Note: the PDK is modified. The flow below ran on IHP SG13G2 with a modified .lib file, in which the cells' delays, pin capacitances and power were randomly rescaled. The results are therefore not those of the original IHP SG13G2. The other PDK files (.lef, .gds, wire RC) are unchanged.

[src/rtl/lut_selftest_seq.sv]
// Exhaustive self-test sequencer for a 4-input dual-rail logic cell.
// Walks all 16 input vectors, samples the cell after a settle interval, and checks value and rail code.
module lut_selftest_seq #(
  parameter int unsigned SETTLE = 2,
  parameter logic [15:0] GOLDEN = 16'h6996
) (
  input  logic       clk,
  input  logic       rst,
  input  logic       start,
  input  logic       abort,
  input  logic       e_in,
  input  logic       e_chk,
  output logic       a,
  output logic       b,
  output logic       c,
  output logic       d,
  output logic       busy,
  output logic       done,
  output logic       pass,
  output logic [4:0] err_count,
  output logic [3:0] first_err,
  output logic       code_err
);

  localparam int unsigned CNT_W = 4;
  localparam int unsigned VEC_W = 4;
  localparam int unsigned ERR_W = 5;

  typedef enum logic [1:0] {
    S_IDLE  = 2'd0,
    S_WAIT  = 2'd1,
    S_CHECK = 2'd2,
    S_DONE  = 2'd3
  } state_t;

  state_t           state;
  logic [VEC_W-1:0] vec;
  logic [CNT_W-1:0] cnt;

  // Evaluation of the sampled cell for the current vector
  logic             rail_bad_c;
  logic             fail_c;
  logic [ERR_W-1:0] err_next_c;
  logic             code_next_c;

  assign rail_bad_c  = (e_in == e_chk);
  assign fail_c      = (e_in != GOLDEN[vec]) | rail_bad_c;
  assign err_next_c  = err_count + ERR_W'(fail_c);
  assign code_next_c = code_err | rail_bad_c;

  always_ff @(posedge clk or posedge rst) begin
    if (rst) begin
      state     <= S_IDLE;
      vec       <= '0;
      cnt       <= '0;
      {a, b, c, d} <= '0;
      busy      <= 1'b0;
      done      <= 1'b0;
      pass      <= 1'b0;
      err_count <= '0;
      first_err <= '0;
      code_err  <= 1'b0;
    end else begin
      case (state)
        S_IDLE: begin
          done <= 1'b0;
          if (start && !abort) begin
            vec          <= '0;
            cnt          <= CNT_W'(SETTLE - 1);
            err_count    <= '0;
            first_err    <= '0;
            code_err     <= 1'b0;
            pass         <= 1'b0;
            {a, b, c, d} <= '0;
            busy         <= 1'b1;
            state        <= S_WAIT;
          end
        end

        S_WAIT: begin
          if (abort) begin
            busy         <= 1'b0;
            {a, b, c, d} <= '0;
            state        <= S_IDLE;
          end else if (cnt == '0) begin
            state <= S_CHECK;
          end else begin
            cnt <= cnt - CNT_W'(1);
          end
        end

        S_CHECK: begin
          if (abort) begin
            // Sample of an aborted check is dropped
            busy         <= 1'b0;
            {a, b, c, d} <= '0;
            state        <= S_IDLE;
          end else begin
            if (fail_c) begin
              err_count <= err_next_c;
              if (err_count == '0) first_err <= vec;
            end
            code_err <= code_next_c;
            if (vec == VEC_W'(15)) begin
              pass         <= (err_next_c == '0) & ~code_next_c;
              busy         <= 1'b0;
              done         <= 1'b1;
              {a, b, c, d} <= '0;
              state        <= S_DONE;
            end else begin
              vec          <= vec + VEC_W'(1);
              {a, b, c, d} <= vec + VEC_W'(1);
              cnt          <= CNT_W'(SETTLE - 1);
              state        <= S_WAIT;
            end
          end
        end

        S_DONE: begin
          done  <= 1'b0;
          state <= S_IDLE;
        end

        default: state <= S_IDLE;
      endcase
    end
  end

endmodule

[config.mk]
export PLATFORM = ihp-sg13g2
export DESIGN_NAME = lut_selftest_seq
export DESIGN_NICKNAME = d
export VERILOG_FILES = /design/src/rtl/lut_selftest_seq.sv
export SDC_FILE = /design/constraint.sdc
export NUM_CORES = 1
export LEC_CHECK = 0
export BUFFER_PORTS_ARGS = -buffer_cell sg13g2_buf_2
export CAP_MARGIN = 20
export CORE_UTILIZATION = 51
export DETAILED_ROUTE_END_ITERATION = 16
export LIB_FILES = /design/modified/sg13g2_stdcell_typ_1p20V_25C.lib
export PLACE_DENSITY = 0.77
export RECOVER_POWER = 50
export SLEW_MARGIN = 15
export SYNTH_ARGS = -nofsm -noshare
export SYNTH_HDL_FRONTEND = slang
export SYNTH_SLANG_ARGS = --single-unit
[constraint.sdc]
create_clock -name clk -period 0.8 [get_ports clk]
set_input_delay 0.04 -clock clk [delete_from_list [all_inputs] [get_ports clk]]
set_output_delay 0.04 -clock clk [all_outputs]
set_load 0.01 [all_outputs]
[ihp-sg13g2_excerpts/config.mk]
# Excerpt of ihp-sg13g2/config.mk
# The design's config.mk overrides what is set with ?=.
export DONT_USE_CELLS += \
sg13g2_lgcp_1 \
sg13g2_sighold \
sg13g2_slgcp_1 \
sg13g2_dfrbp_2
export MIN_ROUTING_LAYER    ?= Metal2
export MAX_ROUTING_LAYER    ?= Metal5
[ihp-sg13g2_excerpts/tech.lef]
# Excerpt of ihp-sg13g2/lef/sg13g2_tech.lef
LAYER Metal1
  TYPE ROUTING ;
  DIRECTION HORIZONTAL ;
  PITCH 0.42 ;
  WIDTH 0.16 ;
END Metal1
LAYER Metal2
  TYPE ROUTING ;
  DIRECTION VERTICAL ;
  PITCH 0.48 ;
  WIDTH 0.20 ;
END Metal2
LAYER Metal3
  TYPE ROUTING ;
  DIRECTION HORIZONTAL ;
  PITCH 0.42 ;
  WIDTH 0.20 ;
END Metal3
LAYER Metal4
  TYPE ROUTING ;
  DIRECTION VERTICAL ;
  PITCH 0.48 ;
  WIDTH 0.20 ;
END Metal4
LAYER Metal5
  TYPE ROUTING ;
  DIRECTION HORIZONTAL ;
  PITCH 0.42 ;
  WIDTH 0.20 ;
END Metal5
# Excerpt of ihp-sg13g2/lef/sg13g2_stdcell.lef
SITE CoreSite
  CLASS CORE ;
  SIZE 0.48 BY 3.78 ;
END CoreSite
[ihp-sg13g2_excerpts/setRC.tcl]
# Excerpt of ihp-sg13g2/setRC.tcl
# kohm/um and pF/um, for estimates until the routed wires are extracted.
set_layer_rc -layer Metal2 -resistance 2.53519E-03 -capacitance 1.69121E-04
set_layer_rc -layer Metal3 -resistance 1.54329E-03 -capacitance 1.82832E-04
set_layer_rc -layer Metal4 -resistance 6.31424E-04 -capacitance 1.66454E-04
set_layer_rc -layer Metal5 -resistance 6.84051E-04 -capacitance 8.57431E-05
set_wire_rc -signal -resistance 2.07259E-03 -capacitance 1.73072E-04
set_wire_rc -clock -resistance 2.48603E-03 -capacitance 1.44812E-04
[ihp-sg13g2_excerpts/modified/cells.lib]
/* modified .lib (not the original values) */
/* Excerpt of the modified library that the flow read. Cells: for some kinds of gate, the type with
   the most total area after synthesis of the first run. It also covers part of the worst setup path
   after layout of the first run. Some of that path's arcs have their delay table, with only the
   index points near the path's slews and loads. The other tables are samples, cut to their first
   index points. Other cells, attributes and tables are omitted. */
/* /design/modified/sg13g2_stdcell_typ_1p20V_25C.lib (modified) */
library (sg13g2_stdcell_typ_1p20V_25C) {
  delay_model : table_lookup;
  capacitive_load_unit (1,pf);
  leakage_power_unit : "1pW";
  time_unit : "1ns";
  voltage_unit : "1V";
  nom_voltage : 1.2;
  power_lut_template (POWER_7x7ds1) {
    variable_1 : input_transition_time;
    variable_2 : total_output_net_capacitance;
  }
  lu_table_template (TIMING_DELAY_7x7ds1) {
    variable_1 : input_net_transition;
    variable_2 : total_output_net_capacitance;
  }
  power_lut_template (passive_POWER_7x1ds1) {
    variable_1 : input_transition_time;
  }
  cell (sg13g2_a21o_1) {
    area : 12.7008;
    cell_leakage_power : 118.722;
    pin (X) {
      direction : "output";
      function : "((A1*A2)+B1)";
      timing () {
        related_pin : "A1";
        timing_sense : positive_unate;
        timing_type : combinational;
        cell_rise (TIMING_DELAY_7x7ds1) {
          index_1 ("0.0186, 0.0966, 0.174");
          index_2 ("0.001, 0.0234, 0.039");
          values ( \
            "0.0444228, 0.083303, 0.10751", \
            "0.0641537, 0.103102, 0.127298", \
            "0.0781369, 0.117703, 0.141918" \
          );
        }
      }
    }
    pin (A1) {
      direction : "input";
      capacitance : 0.00225559;
    }
    pin (A2) {
      direction : "input";
      capacitance : 0.00233009;
    }
    pin (B1) {
      direction : "input";
      capacitance : 0.00218425;
    }
  }
  cell (sg13g2_and2_1) {
    area : 9.072;
    cell_leakage_power : 191.278;
    pin (X) {
      direction : "output";
      function : "(A*B)";
    }
    pin (A) {
      direction : "input";
      capacitance : 0.00236458;
    }
    pin (B) {
      direction : "input";
      capacitance : 0.00235859;
    }
  }
  cell (sg13g2_and3_1) {
    area : 12.7008;
    pin (X) {
      direction : "output";
      function : "(A*B*C)";
      timing () {
        related_pin : "B";
        timing_sense : positive_unate;
        timing_type : combinational;
        cell_rise (TIMING_DELAY_7x7ds1) {
          index_1 ("0.0186, 0.0966");
          index_2 ("0.001, 0.0234, 0.039");
          values ( \
            "0.0911764, 0.160606, 0.201183", \
            "0.119399, 0.189491, 0.230102" \
          );
        }
      }
    }
    pin (A) {
      direction : "input";
      capacitance : 0.00235822;
    }
    pin (B) {
      direction : "input";
      capacitance : 0.0023384;
    }
    pin (C) {
      direction : "input";
      capacitance : 0.00234591;
    }
  }
  cell (sg13g2_and4_2) {
    area : 16.3296;
    pin (X) {
      direction : "output";
      function : "(A*B*C*D)";
      timing () {
        related_pin : "B";
        timing_sense : positive_unate;
        timing_type : combinational;
        cell_rise (TIMING_DELAY_7x7ds1) {
          index_1 ("0.0186, 0.0966, 0.174");
          index_2 ("0.001, 0.0468");
          values ( \
            "0.14338, 0.234931", \
            "0.171833, 0.263324", \
            "0.196012, 0.28854" \
          );
        }
      }
    }
    pin (A) {
      direction : "input";
      capacitance : 0.00220751;
    }
    pin (B) {
      direction : "input";
      capacitance : 0.0023181;
    }
    pin (C) {
      direction : "input";
      capacitance : 0.00231606;
    }
    pin (D) {
      direction : "input";
      capacitance : 0.0023223;
    }
  }
  cell (sg13g2_buf_1) {
    area : 7.2576;
    pin (X) {
      direction : "output";
      function : "A";
      timing () {
        related_pin : "A";
        timing_sense : positive_unate;
        timing_type : combinational;
        cell_rise (TIMING_DELAY_7x7ds1) {
          index_1 ("0.0186, 0.0966, 0.174");
          index_2 ("0.0234, 0.039, 0.0648");
          values ( \
            "0.0599638, 0.0826233, 0.120026", \
            "0.0775986, 0.100295, 0.137639", \
            "0.0888051, 0.111458, 0.148865" \
          );
        }
      }
    }
    pin (A) {
      direction : "input";
      capacitance : 0.00174281;
    }
  }
  cell (sg13g2_buf_16) {
    area : 45.36;
    cell_leakage_power : 1385.39;
    pin (X) {
      direction : "output";
      function : "A";
    }
    pin (A) {
      direction : "input";
      capacitance : 0.0131284;
    }
  }
  cell (sg13g2_dfrbpq_1) {
    area : 48.9888;
    cell_leakage_power : 398.202;
    pin (Q) {
      direction : "output";
      function : "IQ";
      timing () {
        related_pin : "CLK";
        timing_sense : non_unate;
        timing_type : rising_edge;
        cell_rise (TIMING_DELAY_7x7ds1) {
          index_1 ("0.0186, 0.0966");
          index_2 ("0.0234, 0.039");
          values ( \
            "0.106347, 0.127139", \
            "0.124657, 0.145504" \
          );
        }
      }
    }
    pin (CLK) {
      direction : "input";
      capacitance : 0.00282507;
      internal_power () {
        rise_power (passive_POWER_7x1ds1) {
          index_1 ("0.0186, 0.0966, 0.174");
          values ( \
            "0.00972118, 0.00938124, 0.00940447" \
          );
        }
      }
    }
    pin (D) {
      direction : "input";
      capacitance : 0.00144801;
    }
    pin (RESET_B) {
      direction : "input";
      capacitance : 0.00518839;
    }
    ff (IQ,IQN) {
      clear : "RESET_B'";
      clocked_on : "CLK";
      next_state : "D";
    }
  }
  cell (sg13g2_inv_1) {
    area : 5.4432;
    cell_leakage_power : 44.1022;
    pin (Y) {
      direction : "output";
      function : "!(A)";
      timing () {
        related_pin : "A";
        timing_sense : negative_unate;
        timing_type : combinational;
        cell_rise (TIMING_DELAY_7x7ds1) {
          index_1 ("0.0186, 0.0966, 0.174");
          index_2 ("0.001, 0.0234");
          values ( \
            "0.0152179, 0.0628237", \
            "0.0294767, 0.0942605", \
            "0.0365999, 0.119162" \
          );
        }
      }
    }
    pin (A) {
      direction : "input";
      capacitance : 0.00229396;
    }
  }
  cell (sg13g2_mux2_1) {
    area : 18.144;
    cell_leakage_power : 229.095;
    pin (X) {
      direction : "output";
      function : "(!S*A0)+(S*A1)";
      timing () {
        related_pin : "A0";
        timing_sense : positive_unate;
        timing_type : combinational;
        cell_rise (TIMING_DELAY_7x7ds1) {
          index_1 ("0.0186, 0.0966, 0.174");
          index_2 ("0.001, 0.0234, 0.039");
          values ( \
            "0.0388812, 0.0736365, 0.0954825", \
            "0.056359, 0.091278, 0.113171", \
            "0.0682525, 0.103611, 0.125575" \
          );
        }
      }
    }
    pin (A0) {
      direction : "input";
      capacitance : 0.00247469;
    }
    pin (A1) {
      direction : "input";
      capacitance : 0.0025673;
    }
    pin (S) {
      direction : "input";
      capacitance : 0.00449478;
    }
  }
  cell (sg13g2_nand2_1) {
    area : 7.2576;
    cell_leakage_power : 93.4324;
    pin (Y) {
      direction : "output";
      function : "!(A*B)";
      timing () {
        related_pin : "A";
        timing_sense : negative_unate;
        timing_type : combinational;
        cell_rise (TIMING_DELAY_7x7ds1) {
          index_1 ("0.0186, 0.0966, 0.174");
          index_2 ("0.001, 0.0234, 0.039");
          values ( \
            "0.0129493, 0.0495104, 0.0741547", \
            "0.0249122, 0.0738224, 0.0993459", \
            "0.0308822, 0.0930856, 0.121657" \
          );
        }
      }
      internal_power () {
        related_pin : "B";
        rise_power (POWER_7x7ds1) {
          index_1 ("0.0186, 0.0966, 0.174");
          index_2 ("0.001, 0.0234, 0.039");
          values ( \
            "0.00101662, 0.00109351, 0.00108065", \
            "0.000937114, 0.00102257, 0.00102527", \
            "0.000997746, 0.000990427, 0.00100977" \
          );
        }
      }
    }
    pin (A) {
      direction : "input";
      capacitance : 0.00251076;
    }
    pin (B) {
      direction : "input";
      capacitance : 0.00259096;
    }
  }
  cell (sg13g2_nor2_1) {
    area : 7.2576;
    cell_leakage_power : 77.9481;
    pin (Y) {
      direction : "output";
      function : "!(A+B)";
    }
    pin (A) {
      direction : "input";
      capacitance : 0.00243254;
    }
    pin (B) {
      direction : "input";
      capacitance : 0.00233525;
    }
  }
  cell (sg13g2_nor2b_2) {
    area : 12.7008;
    pin (Y) {
      direction : "output";
      function : "!(A+!B_N)";
      timing () {
        related_pin : "B_N";
        timing_sense : positive_unate;
        timing_type : combinational;
        cell_rise (TIMING_DELAY_7x7ds1) {
          index_1 ("0.0186, 0.0966, 0.174");
          index_2 ("0.001, 0.0468, 0.078");
          values ( \
            "0.0542045, 0.147648, 0.209608", \
            "0.080443, 0.173968, 0.236125", \
            "0.0978627, 0.191935, 0.254068" \
          );
        }
      }
    }
    pin (A) {
      direction : "input";
      capacitance : 0.00453732;
    }
    pin (B_N) {
      direction : "input";
      capacitance : 0.00214438;
    }
  }
  cell (sg13g2_o21ai_1) {
    area : 9.072;
    cell_leakage_power : 126.64;
    pin (Y) {
      direction : "output";
      function : "!((A1+A2)*B1)";
      timing () {
        related_pin : "A1";
        timing_sense : negative_unate;
        timing_type : combinational;
        cell_rise (TIMING_DELAY_7x7ds1) {
          index_1 ("0.0186, 0.0966");
          index_2 ("0.001, 0.0234");
          values ( \
            "0.0367628, 0.122995", \
            "0.0524416, 0.140818" \
          );
        }
      }
      internal_power () {
        related_pin : "B1";
        rise_power (POWER_7x7ds1) {
          index_1 ("0.0186, 0.0966");
          index_2 ("0.001, 0.0234, 0.039");
          values ( \
            "0.00150174, 0.00195714, 0.00195038", \
            "0.00136574, 0.00174785, 0.0017824" \
          );
        }
      }
    }
    pin (A1) {
      direction : "input";
      capacitance : 0.0032704;
    }
    pin (A2) {
      direction : "input";
      capacitance : 0.00324038;
    }
    pin (B1) {
      direction : "input";
      capacitance : 0.00311334;
    }
  }
  cell (sg13g2_or2_1) {
    area : 9.072;
    cell_leakage_power : 126.385;
    pin (X) {
      direction : "output";
      function : "(A+B)";
      timing () {
        related_pin : "B";
        timing_sense : positive_unate;
        timing_type : combinational;
        cell_rise (TIMING_DELAY_7x7ds1) {
          index_1 ("0.0186, 0.0966, 0.174");
          index_2 ("0.001, 0.0234");
          values ( \
            "0.0417526, 0.0942528", \
            "0.0690917, 0.12215", \
            "0.0862344, 0.139966" \
          );
        }
      }
    }
    pin (A) {
      direction : "input";
      capacitance : 0.00261688;
    }
    pin (B) {
      direction : "input";
      capacitance : 0.00243495;
    }
  }
  cell (sg13g2_xnor2_1) {
    area : 14.5152;
    cell_leakage_power : 163.604;
    pin (Y) {
      direction : "output";
      function : "!(A^B)";
      timing () {
        related_pin : "A";
        timing_sense : non_unate;
        timing_type : combinational;
        cell_rise (TIMING_DELAY_7x7ds1) {
          index_1 ("0.0186, 0.0966");
          index_2 ("0.001, 0.0234, 0.039");
          values ( \
            "0.0320937, 0.109985, 0.163045", \
            "0.0483433, 0.128964, 0.182239" \
          );
        }
      }
    }
    pin (A) {
      direction : "input";
      capacitance : 0.00455365;
    }
    pin (B) {
      direction : "input";
      capacitance : 0.00412153;
    }
  }
}
The following results are with the modified .lib, not the original.
# Word level (Yosys, flattened, before mapping)

Memory sizes are Yosys's and may differ from the RTL's.
Cells that the tools add are included.

$add $sub $neg: 3
$mul: 0
Div/mod/pow operators: 0
Order comparisons: 1
Equality and inequality tests: 17
Shift-type cells: 0
Multiplexer cells: 51
Bitwise logic cells: 4
Reduce and logical (&&, ||, !) cells: 20

Operator list:

| operator              | number |
|---|---|
| $mux W4               | 11 |
| $mux W1               | 19 |
| $ne A2 B2 Y1 const B  | 9 |
| $pmux W4 S2           | 2 |
| $reduce_and A4 Y1     | 4 |
| $mux W5               | 3 |
| $pmux W1 S3           | 5 |
| $pmux W4 S3           | 1 |
| $logic_not A5 Y1      | 2 |
| $mux W2               | 5 |
| $pmux W5 S2           | 1 |
| $reduce_and A3 Y1     | 3 |
| $pmux W2 S4           | 1 |
| $ne A3 B3 Y1 const B  | 2 |
| $pmux W1 S2           | 3 |
| $reduce_and A6 Y1     | 1 |
| $add A5 B1 Y5         | 1 |
| $lt A4 B5 Y1 const B  | 1 |
| $reduce_and A5 Y1     | 1 |
| $add A4 B1 Y4 const B | 1 |
| $eq A2 B2 Y1 const B  | 2 |
| $eq A4 B4 Y1 const B  | 1 |
| $logic_not A4 Y1      | 1 |
| $reduce_bool A2 Y1    | 2 |
| 13 further kinds      | 14 |

Register bits: 27
Latch bits: 0
RAM bits: 0
Memory bits (read-only): 16
Input bits: 6
Output and inout port bits: 17
Word-level logic and storage cells: 110
Memories kept: 1

Memories:

| name            | depth | width | read ports | clocked after Yosys merged registers in | write ports | RTL line | text |
|---|---|---|---|---|---|---|---|
| (no name shown) | 16    | 1     | 1          | 0                                       | 0           | 47       | `assign fail_c = (e_in != GOLDEN[vec]) \| rail_bad_c;` |

# Logic depth before layout (Yosys ltp)

Gate-level depths: netlist of the first run.

Depth after elaboration: 10
Mapped depth: 8

# Worst setup path before layout of the first run

OpenSTA, ideal clock, no wires.

Path type: register to register
From: reg vec[0]
To: reg cnt[1]
Data arrival time: 0.620 ns
Required time: 0.746 ns
Path slack: 0.126 ns
Cell stages (with the launch flop): 9
Clock period less this slack: 0.674 ns
Path through: dfrbpq_1 -> buf_16 -> and4_2 -> nor2b_2 -> or2_1 -> buf_4 -> and2_1 -> nand2b_1 -> a21o_1

Cells in the longest elaborated chain, start to end: 3

RTL lines:

| what                               | RTL line | text |
|---|---|---|
| start: declaration                 | 37       | `logic [VEC_W-1:0] vec;` |
| start signal: assignment           | 111      | `vec <= vec + VEC_W'(1);` |
| $eq A4 B4 Y1                       | 104      | `if (vec == VEC_W'(15)) begin` |
| $ne A2 B2 Y1 (no source line)      | --       |  |
| $reduce_and A6 Y1 (no source line) | --       |  |
| end signal: assignment             | 69       | `cnt <= CNT_W'(SETTLE - 1);` |
| end signal: assignment             | 88       | `cnt <= cnt - CNT_W'(1);` |
| end signal: assignment             | 113      | `cnt <= CNT_W'(SETTLE - 1);` |
| end: declaration                   | 38       | `logic [CNT_W-1:0] cnt;` |

Every way passes these cells.
A chain may end at the register's enable or synchronous reset.

# Worst setup path after layout of the first run

From: reg vec[0]
To: reg cnt[3]

The elaborated chain is that of the path after synthesis.

# Use of the excerpt's cells after synthesis of the first run

Instances and area:

| cell             | number | area (sq um) |
|---|---|---|
| dfrbpq_1         | 27     | 1322.7 |
| o21ai_1          | 16     | 145.2 |
| nand2_1          | 19     | 137.9 |
| a21o_1           | 9      | 114.3 |
| nor2_1           | 15     | 108.9 |
| mux2_1           | 5      | 90.7 |
| xnor2_1          | 4      | 58.1 |
| inv_1            | 10     | 54.4 |
| and2_1           | 5      | 45.4 |
| buf_16           | 1      | 45.4 |
| and3_1           | 2      | 25.4 |
| and4_2           | 1      | 16.3 |
| nor2b_2          | 1      | 12.7 |
| or2_1            | 1      | 9.1 |
| other types (11) | 42     | 413.6 |
| total            | 158    | 2600.0 |

# Worst setup path after layout of the first run, arc by arc

Loads are pin plus wire capacitance. Wire resistance can move a delay away from a plain table lookup.

Path type: register to register
Launch clock arrival: 0.0948 ns

Arcs:

| cell     | pins     | transitions  | input wire delay (ns) | slew at the input (ns) | output load (pF) | cell delay (ns) |
|---|---|---|---|---|---|---|
| dfrbpq_1 | CLK to Q | rise to rise | 0.0000                | 0.0259                 | 0.0319           | 0.1193 |
| and4_2   | B to X   | rise to rise | 0.0003                | 0.0648                 | 0.0178           | 0.1938 |
| nor2b_2  | B_N to Y | rise to rise | 0.0001                | 0.0632                 | 0.0073           | 0.0820 |
| or2_1    | B to X   | rise to rise | 0.0001                | 0.0360                 | 0.0052           | 0.0577 |
| buf_1    | A to X   | rise to rise | 0.0000                | 0.0281                 | 0.0258           | 0.0654 |
| and3_1   | B to X   | rise to rise | 0.0004                | 0.0578                 | 0.0043           | 0.1157 |

Data arrival time: 0.7296 ns
Required time: 0.8361 ns
Path slack: 0.1065 ns

The following results are with the modified .lib, not the original.
==> results.toml, run 1 <==
[global_routing]
grt_pass1_vias = 1207
grt_pass1_wl_um = 7640
gr-total-overflow = 0
antenna_found_initial = 0
grt_usage = 0.0625
grt_max_degree = 9

[timing]
rsz0062_at_grt = "no"
hold_violations = 0
timing.fmax_mhz = 1440
setup_violations = 0
finClkSkew_ns = 0.00274
min_period_over_period = 0.867
holdWs_ns = 0.0344
max-slew-margin-rel = 0.927
report.final.slew_viol_count = 0
tns_ns = 0
fin_crit_ns = 0.693
worstMarginPinSlew_ns = 0.182
drv_fanout = 0
worst_slack_ns = 0.107

[critical_path]
worst-setup-path-type = "register to register"
path_cells = "and4_2 -> nor2b_2 -> or2_1 -> buf_1 -> and3_1"
cpPeakStageDelay_ns = 0.19
cp.depth = 5
crit_path_start = "vec[0]$_DFFE_PP0P_"
worst_setup_path_end_kind = "register"
worstPathArrival_ns = 0.73
start_kind = "register"
cp_top_family = "simple AND/OR/NAND/NOR gates"
slowest_stage = "and4_2"
critPathBufInv = 1
reg2reg_depth = 5
cp.required_ns = 0.84
reg2reg_from = "vec[0]$_DFFE_PP0P_"
crit_fanout = 8

[synthesis]
synth_ff_type = "dfrbpq_1"
syn-num-nets = 164
yosysWarnings = 1
yosysMostFrequentCell = "dfrbpq_1"
synth_cell_types = 25
postSynthAreaPerCell_um2 = 16.5
synthCells = 158
synth_top_area_frac = 0.509
synth.area.top_cells = "dfrbpq_1 51%, o21ai_1 5.6%, nand2_1 5.3%"
ys_seq_area_frac = 0.509
synth_common_cells = "27 x dfrbpq_1, 19 x nand2_1, 16 x o21ai_1, 15 x nor2_1, 10 x inv_1"
synth_seq_cells = 27
synth_top_area_cell = "dfrbpq_1"
syn_area_um2 = 2600

[cells_and_area]
fin_area_um2 = 2830
nFillCells = 279
area_delta_synth_final_pct = 9.00
diodes = 0
post-route-util = 0.586
drive_gt1_frac = 0.0789
nNetsFinal = 197

[routing]
vias = 1185
dr.pass1.iters = 4
drtAntennaViolNets = 0
vias_per_cell = 6.24
drt-initial-drc-count = 68
routed_wl_um = 4500
drc = 0
wl_per_cell_um = 23.7

[cts]
hold_buffers = 0
cts.sinks = 27
clockBufferDepth = 2
insertion_delay_ns = 0.09
clk_root_buffer_cell = "buf_4"
clk_pin_slew_worst_paths_ns = 0.03
cts_tree = "built"
ctsResizeCount = 0
postCtsSetupBuffers = 0
htree_levels = 2
numCtsBuffers = 5

[place]
routabilityCongestion = 0.476
dp_slack_ns = 0.120
placed_area_um2 = 2780
dpl.hpwl_um = 3590
numPortBuffers = 22

[floorplanning]
die_w_um = 106
dieArea_um2 = 11300
placementRows = 18
die_h_um = 106
start_util = 0.538
core_um2 = 4830
io_pins = 23
tap_cells = 0

[power_and_ir_drop]
p_per_area_nw_per_um2 = 1060
ir_drop_mv = 6.29
leakagePower_nw = 129

[status]
status = "complete, no violations"

[worst_hold_path]
hold_depth = 2
hp-start = "abort"
worst_hold_path_type = "primary input to register"

[run]
max-cap-violations = 0
==> per-layer routing <==
| metal | global-route usage | up-vias | routed length, µm | share of wire |
|---|---|---|---|---|
| Metal5 | 0 | - | 0 | 0 |
| Metal4 | 0.00174 | 0 | 97 | 0.022 |
| Metal3 | 0.0919 | 16 | 1900 | 0.42 |
| Metal2 | 0.165 | 546 | 2510 | 0.56 |
| Metal1 | - | 623 | - | - |
==> sequential cells by signal (all words and copies together) (netlist names) <==
name,cells
a,1
b,1
busy,1
c,1
cnt,4
code_err,1
d,1
done,1
err_count,5
first_err,4
pass,1
state,2
vec,4
==> worst register-to-register path, delay by kind of cell (launching register included) <==
kind                   cells  stage delay, ns
buffers and inverters      1            0.07
DFF                        1            0.12
and+or+nand+nor            4            0.45
==> per-stage QoR <==
step	power, W	std cells
4_1_cts	0.00304	190
2_1_floorplan	0.00240	158
3_3_place_gp	0.00252	184
6_report	0.00301	190
5_1_grt	0.00319	190
3_5_place_dp	0.00255	184
==> cell type report <==
cell class | instances | area (µm²) | share of cell area
multi-input combinational | 118 | 1150 | 0.405
timing repair buffer | 29 | 221 | 0.0781
sequential | 27 | 1320 | 0.467
clock buffer | 6 | 87.1 | 0.0307
inverter | 10 | 54.4 | 0.0192
==> logic make-up after synthesis <==
logic type,after synthesis,share of synthesized area
simple gates,74,0.246
buf+inv,13,0.0495
compound gates,34,0.133
mux,5,0.0349
flops,27,0.509
xor+xnor,5,0.0279
==> path summary, 6_finish.rpt <==
kind / to / slack [ns]
setup / recovery: cnt[3]$_DFFE_PP0P_ / 0.11
hold / removal: state[1]$_DFFE_PP0P_ / 0.03
setup reg to reg: cnt[3]$_DFFE_PP0P_ / 0.11
hold reg to reg: first_err[1]$_DFFE_PP0P_ / 0.13
max in group asynchronous: cnt[2]$_DFFE_PP0P_ / 0.51
min in group asynchronous: err_count[2]$_DFFE_PP0P_ / 0.09
==> power breakdown <==
| part | switching (W) | total, W | internal [W] |
|---|---|---|---|
| sequential | 0.000114 | 0.00197 | 0.00185 |
| clock | 0.000281 | 0.000483 | 0.000202 |
| combinational | 0.000354 | 0.000557 | 0.000202 |
| total | 0.000749 | 0.00301 | 0.00226 |
==> placed cells by master (no fill, tap or decap), drive strengths merged <==
cell,count
and2,5
nor2,15
mux2,5
a21oi,7
nand2,19
nand4,2
nor2b,8
or2,1
a22oi,2
inv,10
and3,2
xnor2,4
and4,1
nand3,4
nor4,2
nor3,8
a21o,9
dfrbpq,27
xor2,1
nand2b,7
o21ai,16
buf,35
(Power assumes the default switching activity.)
==> inputs of run 2 (changes only) <==
--- a/config.mk
+++ b/config.mk
@@ -10,7 +10,7 @@
 export CORE_UTILIZATION = 51
 export DETAILED_ROUTE_END_ITERATION = 16
 export LIB_FILES = /design/modified/sg13g2_stdcell_typ_1p20V_25C.lib
-export PLACE_DENSITY = 0.77
+export PLACE_DENSITY_LB_ADDON = 0.08
 export RECOVER_POWER = 50
 export SLEW_MARGIN = 15
 export SYNTH_ARGS = -nofsm -noshare
==> constraint.sdc (replaced) <==
create_clock -name clk -period 0.8 [get_ports clk]
set_input_delay 0.16 -clock clk [delete_from_list [all_inputs] [get_ports clk]]
set_output_delay 0.16 -clock clk [all_outputs]
set_load 0.01 [all_outputs]
The following results are with the modified .lib, not the original.
==> run 2 against run 1 <==
  * Via count decreased by 0.34%
  * Wire length down 2.6%
  * Clock power hardly changed
  * Core utilization grew 0.49 points
  * Largest cell class unchanged
  * Final area increased by 0.83%
  * Hold slack gained 0.097 ns
  * Total power up 0.25%
  * Worst setup slack better by 0.0032 ns
==> results.toml, run 2 (same netlist as run 1, synthesis figures left out) <==
[power_and_ir_drop]
p_per_area_nw_per_um2 = 1050
ir_drop_mv = 7.13
power_w = 0.00301
leakagePower_nw = 130

[cts]
numCtsBuffers = 5
htree_levels = 2
clk_root_buffer_cell = "buf_4"
cts_tree = "built"
postCtsSetupBuffers = 0
hold_buffers = 0
cts.sinks = 27
insertion_delay_ns = 0.09
clk_pin_slew_worst_paths_ns = 0.03
clockBufferDepth = 2
ctsResizeCount = 0

[cells_and_area]
largest_reg_flops = 5
post-route-util = 0.591
diodes = 0
top_register = "err_count"
drive_gt1_frac = 0.0829
layout_common_cells = "27 x dfrbpq_1, 25 x buf_1, 19 x nand2_1"
nFillCells = 274
nNetsFinal = 200
area_delta_synth_final_pct = 9.91
final_cells = 193
final_common_cell = "dfrbpq_1"
fin_area_um2 = 2860

[routing]
dr.pass1.iters = 4
drtAntennaViolNets = 0
vias_per_cell = 6.12
routed_wl_um = 4390
drc = 0
vias = 1181
drt-initial-drc-count = 45
wl_per_cell_um = 22.7

[critical_path]
r2r_setup_slack_ns = 0.11
worst-setup-path-type = "register to register"
cpPeakStageDelay_ns = 0.20
critPathBufInv = 0
rr_endpoint = "cnt[1]$_DFFE_PP0P_"
worstPathArrival_ns = 0.73
start_kind = "register"
path_cells = "and4_2 -> nor2b_2 -> or2_1 -> and2_1 -> nand2b_1 -> a21o_1"
crit_fanout = 8
reg2reg_depth = 6
reg2reg_from = "vec[0]$_DFFE_PP0P_"
slowest_stage = "and4_2"
cp.required_ns = 0.84
crit_path_start = "vec[0]$_DFFE_PP0P_"
cp_top_family = "simple AND/OR/NAND/NOR gates"
worst_setup_path_end_kind = "register"

[floorplanning]
placementRows = 18
start_util = 0.538
tap_cells = 0
core_um2 = 4830
io_pins = 23
dieArea_um2 = 11300
die_w_um = 106
die_h_um = 106

[worst_hold_path]
hold_depth = 2
holdPathEnd = "c$_DFFE_PP0P_"
worst_hold_path_type = "register to register"
hp-start = "c$_DFFE_PP0P_"

[timing]
hold_violations = 0
timing.fmax_mhz = 1450
report.final.slew_viol_count = 0
worstMarginPinSlew_ns = 0.140
fin_crit_ns = 0.690
drv_fanout = 0
setup_violations = 0
rsz0062_at_grt = "no"
min_period_over_period = 0.863
max-slew-margin-rel = 0.944
tns_ns = 0
finClkSkew_ns = 0.00286

[status]
status = "complete, no violations"

[place]
numPortBuffers = 22
placed_area_um2 = 2800
dpl.cell_count = 187
dpl.hpwl_um = 3450
routabilityCongestion = 0.491

[global_routing]
gr-total-overflow = 0
grt_usage = 0.0587
grt_pass1_vias = 1234
grt_pass1_wl_um = 7320
antenna_found_initial = 0
grt_max_degree = 9

[run]
max-cap-violations = 0
==> run 2: cell types whose count changed in the layout (fill, tap and decap cells not counted), sizes merged <==
cell / change
buf: +3
==> run 2: final cells by class <==
class,count,area [µm²],share of cell area
Clock buffer,6,87.1,0.0305
Sequential cell,27,1320,0.463
Inverter,10,54.4,0.0190
Multi-Input combinational cell,118,1150,0.402
Timing Repair Buffer,32,245,0.0857
==> run 2: layer usage <==
layer / track usage / wire [µm]
Metal2: 0.149 / 2360
Metal3: 0.0923 / 1990
Metal5: 0 / 0
Metal4: 0 / 30
==> run 2: how the worst max path moves through the flow <==
stage	to	slack [ns]	cells past startpoint
after floorplan	cnt[1]$_DFFE_PP0P_	0.13	8
after global placement	first_err[3]$_DFFE_PP0P_	0.12	7
after detailed placement	first_err[3]$_DFFE_PP0P_	0.1	7
after CTS	cnt[1]$_DFFE_PP0P_	0.11	6
after global routing	first_err[3]$_DFFE_PP0P_	0.06	6
final	cnt[1]$_DFFE_PP0P_	0.11	6
==> run 2: power breakdown <==
part / internal, W / total, W / switching, W
clock: 0.000202 / 0.000483 / 0.000281
sequential: 0.00185 / 0.00197 / 0.000113
combinational: 0.000204 / 0.000566 / 0.000362
==> run 2: stage by stage <==
step           hold WS, ns  setup WS, ns
2_1_floorplan        0.128         0.126
3_3_place_gp         0.128         0.117
3_5_place_dp         0.132        0.0976
4_1_cts              0.135         0.111
5_1_grt              0.146        0.0573
6_report             0.132         0.110
==> run 2: tightest hold or removal path, cell delays in order, from the launching register on <==
cell and delay (ns):
dfrbpq_1 0.08, nand2_1 0.02, o21ai_1 0.02
==> inputs of run 3 (changes only) <==
--- a/config.mk
+++ b/config.mk
@@ -7,7 +7,7 @@
 export LEC_CHECK = 0
 export BUFFER_PORTS_ARGS = -buffer_cell sg13g2_buf_2
 export CAP_MARGIN = 20
-export CORE_UTILIZATION = 51
+export CORE_UTILIZATION = 60
 export DETAILED_ROUTE_END_ITERATION = 16
 export LIB_FILES = /design/modified/sg13g2_stdcell_typ_1p20V_25C.lib
 export PLACE_DENSITY_LB_ADDON = 0.08
==> constraint.sdc (replaced) <==
create_clock -name clk -period 0.9 [get_ports clk]
set_input_delay 0.18 -clock clk [delete_from_list [all_inputs] [get_ports clk]]
set_output_delay 0.18 -clock clk [all_outputs]
set_load 0.01 [all_outputs]
The following results are with the modified .lib, not the original.
==> run 3 against run 2 <==
  * Register-to-register slack hardly changed
  * Worst setup slack better by 0.013 ns
  * Cell count down 2.1%
  * Clock power shrank 29%
  * Total power decreased by 14%
==> results.toml, run 3 (same netlist as run 1, synthesis figures left out) <==
[timing]
hold_violations = 0
report.final.slew_viol_count = 0
fin_crit_ns = 0.778
min_period_over_period = 0.864
tns_ns = 0
worstMarginPinSlew_ns = 0.155
timing.fmax_mhz = 1290
worst_slack_ns = 0.122
setup_violations = 0
finClkSkew_ns = 0.00465
rsz0062_at_grt = "no"
drv_fanout = 0
max-slew-margin-rel = 0.938

[cells_and_area]
layout_common_cells = "27 x dfrbpq_1, 19 x nand2_1, 19 x buf_2"
largest_reg_flops = 5
post-route-util = 0.671
area_delta_synth_final_pct = 8.23
top_register = "err_count"
fin_area_um2 = 2810
diodes = 0
drive_gt1_frac = 0.122
final_common_cell = "dfrbpq_1"
nNetsFinal = 196

[cts]
cts_tree = "built"
hold_buffers = 0
insertion_delay_ns = 0.10
numCtsBuffers = 5
clockBufferDepth = 2
cts.sinks = 27
ctsResizeCount = 0
postCtsSetupBuffers = 0
htree_levels = 2
clk_root_buffer_cell = "buf_2"
clk_pin_slew_worst_paths_ns = 0.04

[power_and_ir_drop]
leakagePower_nw = 94.8
ir_drop_mv = 10.7
p_sw_frac = 0.249
p_per_area_nw_per_um2 = 916
power.switching_w = 0.000641
pwr-share-comb = 0.192
power_w = 0.00258
power.internal_w = 0.00194
p_clk_frac = 0.134
p_seq_frac = 0.674

[routing]
routed_wl_um = 4180
vias = 1153
dr.pass1.iters = 4
drc = 0
drt-initial-drc-count = 84
drtAntennaViolNets = 0
vias_per_cell = 6.10
wl_per_cell_um = 22.1

[floorplanning]
core_um2 = 4190
placementRows = 17
io_pins = 23
tap_cells = 0
die_h_um = 101
dieArea_um2 = 10200
die_w_um = 101
start_util = 0.620

[worst_hold_path]
worst_hold_path_type = "register to register"
hold_depth = 2

[global_routing]
antenna_found_initial = 0
grt_pass1_wl_um = 7200
gr-total-overflow = 0
grt_max_degree = 9
grt_pass1_vias = 1219
grt_usage = 0.0627

[place]
numPortBuffers = 22
dp_slack_ns = 0.142
dpl.hpwl_um = 3330
routabilityCongestion = 0.469
placed_area_um2 = 2770

[critical_path]
crit_fanout = 8
worst-setup-path-type = "register to register"
start_kind = "register"
cp.required_ns = 0.94
worstPathArrival_ns = 0.82
reg2reg_depth = 6
worst_setup_path_end_kind = "register"

[status]
status = "complete, no violations"

[run]
max-cap-violations = 0
## run 3: cell type report
| cell class | instances | area (µm²) |
|---|---|---|
| flip-flops and latches | 27 | 1320 |
| repair buffers | 28 | 229 |
| inverters | 10 | 54.4 |
| multi-input cells | 118 | 1150 |
| fillers | 214 | 1380 |
| clock buffers | 6 | 59.9 |
## run 3: critical path, cell delays in order (launching register included)
cell	delay, ns
dfrbpq_1	0.12
and4_2	0.20
nor2b_2	0.08
or2_1	0.12
and2_1	0.12
nand2b_1	0.04
a21o_1	0.05
## run 3: power by group through the flow
stage	combinational (W)	sequential [W]	clock, W
after detailed placement	0.000506	0.00175	0
after CTS	0.000508	0.00174	0.000356
final	0.000496	0.00174	0.000344
after global routing	0.000570	0.00176	0.000402
after floorplan	0.000394	0.00174	0
after global placement	0.000495	0.00175	0
## run 3: path summary, 6_finish.rpt
check	startpoint	to	slack, ns
worst max-delay path	vec[0]$_DFFE_PP0P_	cnt[1]$_DFFE_PP0P_	0.12
worst min-delay path	b$_DFFE_PP0P_	b$_DFFE_PP0P_	0.13
worst max register to register	vec[0]$_DFFE_PP0P_	cnt[1]$_DFFE_PP0P_	0.12
worst min register to register	b$_DFFE_PP0P_	b$_DFFE_PP0P_	0.13
max in group asynchronous	rst	cnt[3]$_DFFE_PP0P_	0.41
min in group asynchronous	rst	code_err$_DFFE_PP0P_	0.23
## run 3: metrics by stage
stage	instances	hold slack, ns
6_report	189	0.132
5_1_grt	189	0.142
4_1_cts	189	0.134
3_5_place_dp	183	0.129
3_3_place_gp	183	0.128
2_1_floorplan	158	0.128
## run 3: per-layer routing
metal | routed length [µm] | track usage | up-vias
Metal5 | 0 | 0 | -
Metal4 | 91 | 0 | 0
Metal3 | 1790 | 0.0955 | 21
Metal2 | 2300 | 0.165 | 515
Metal1 | - | - | 617
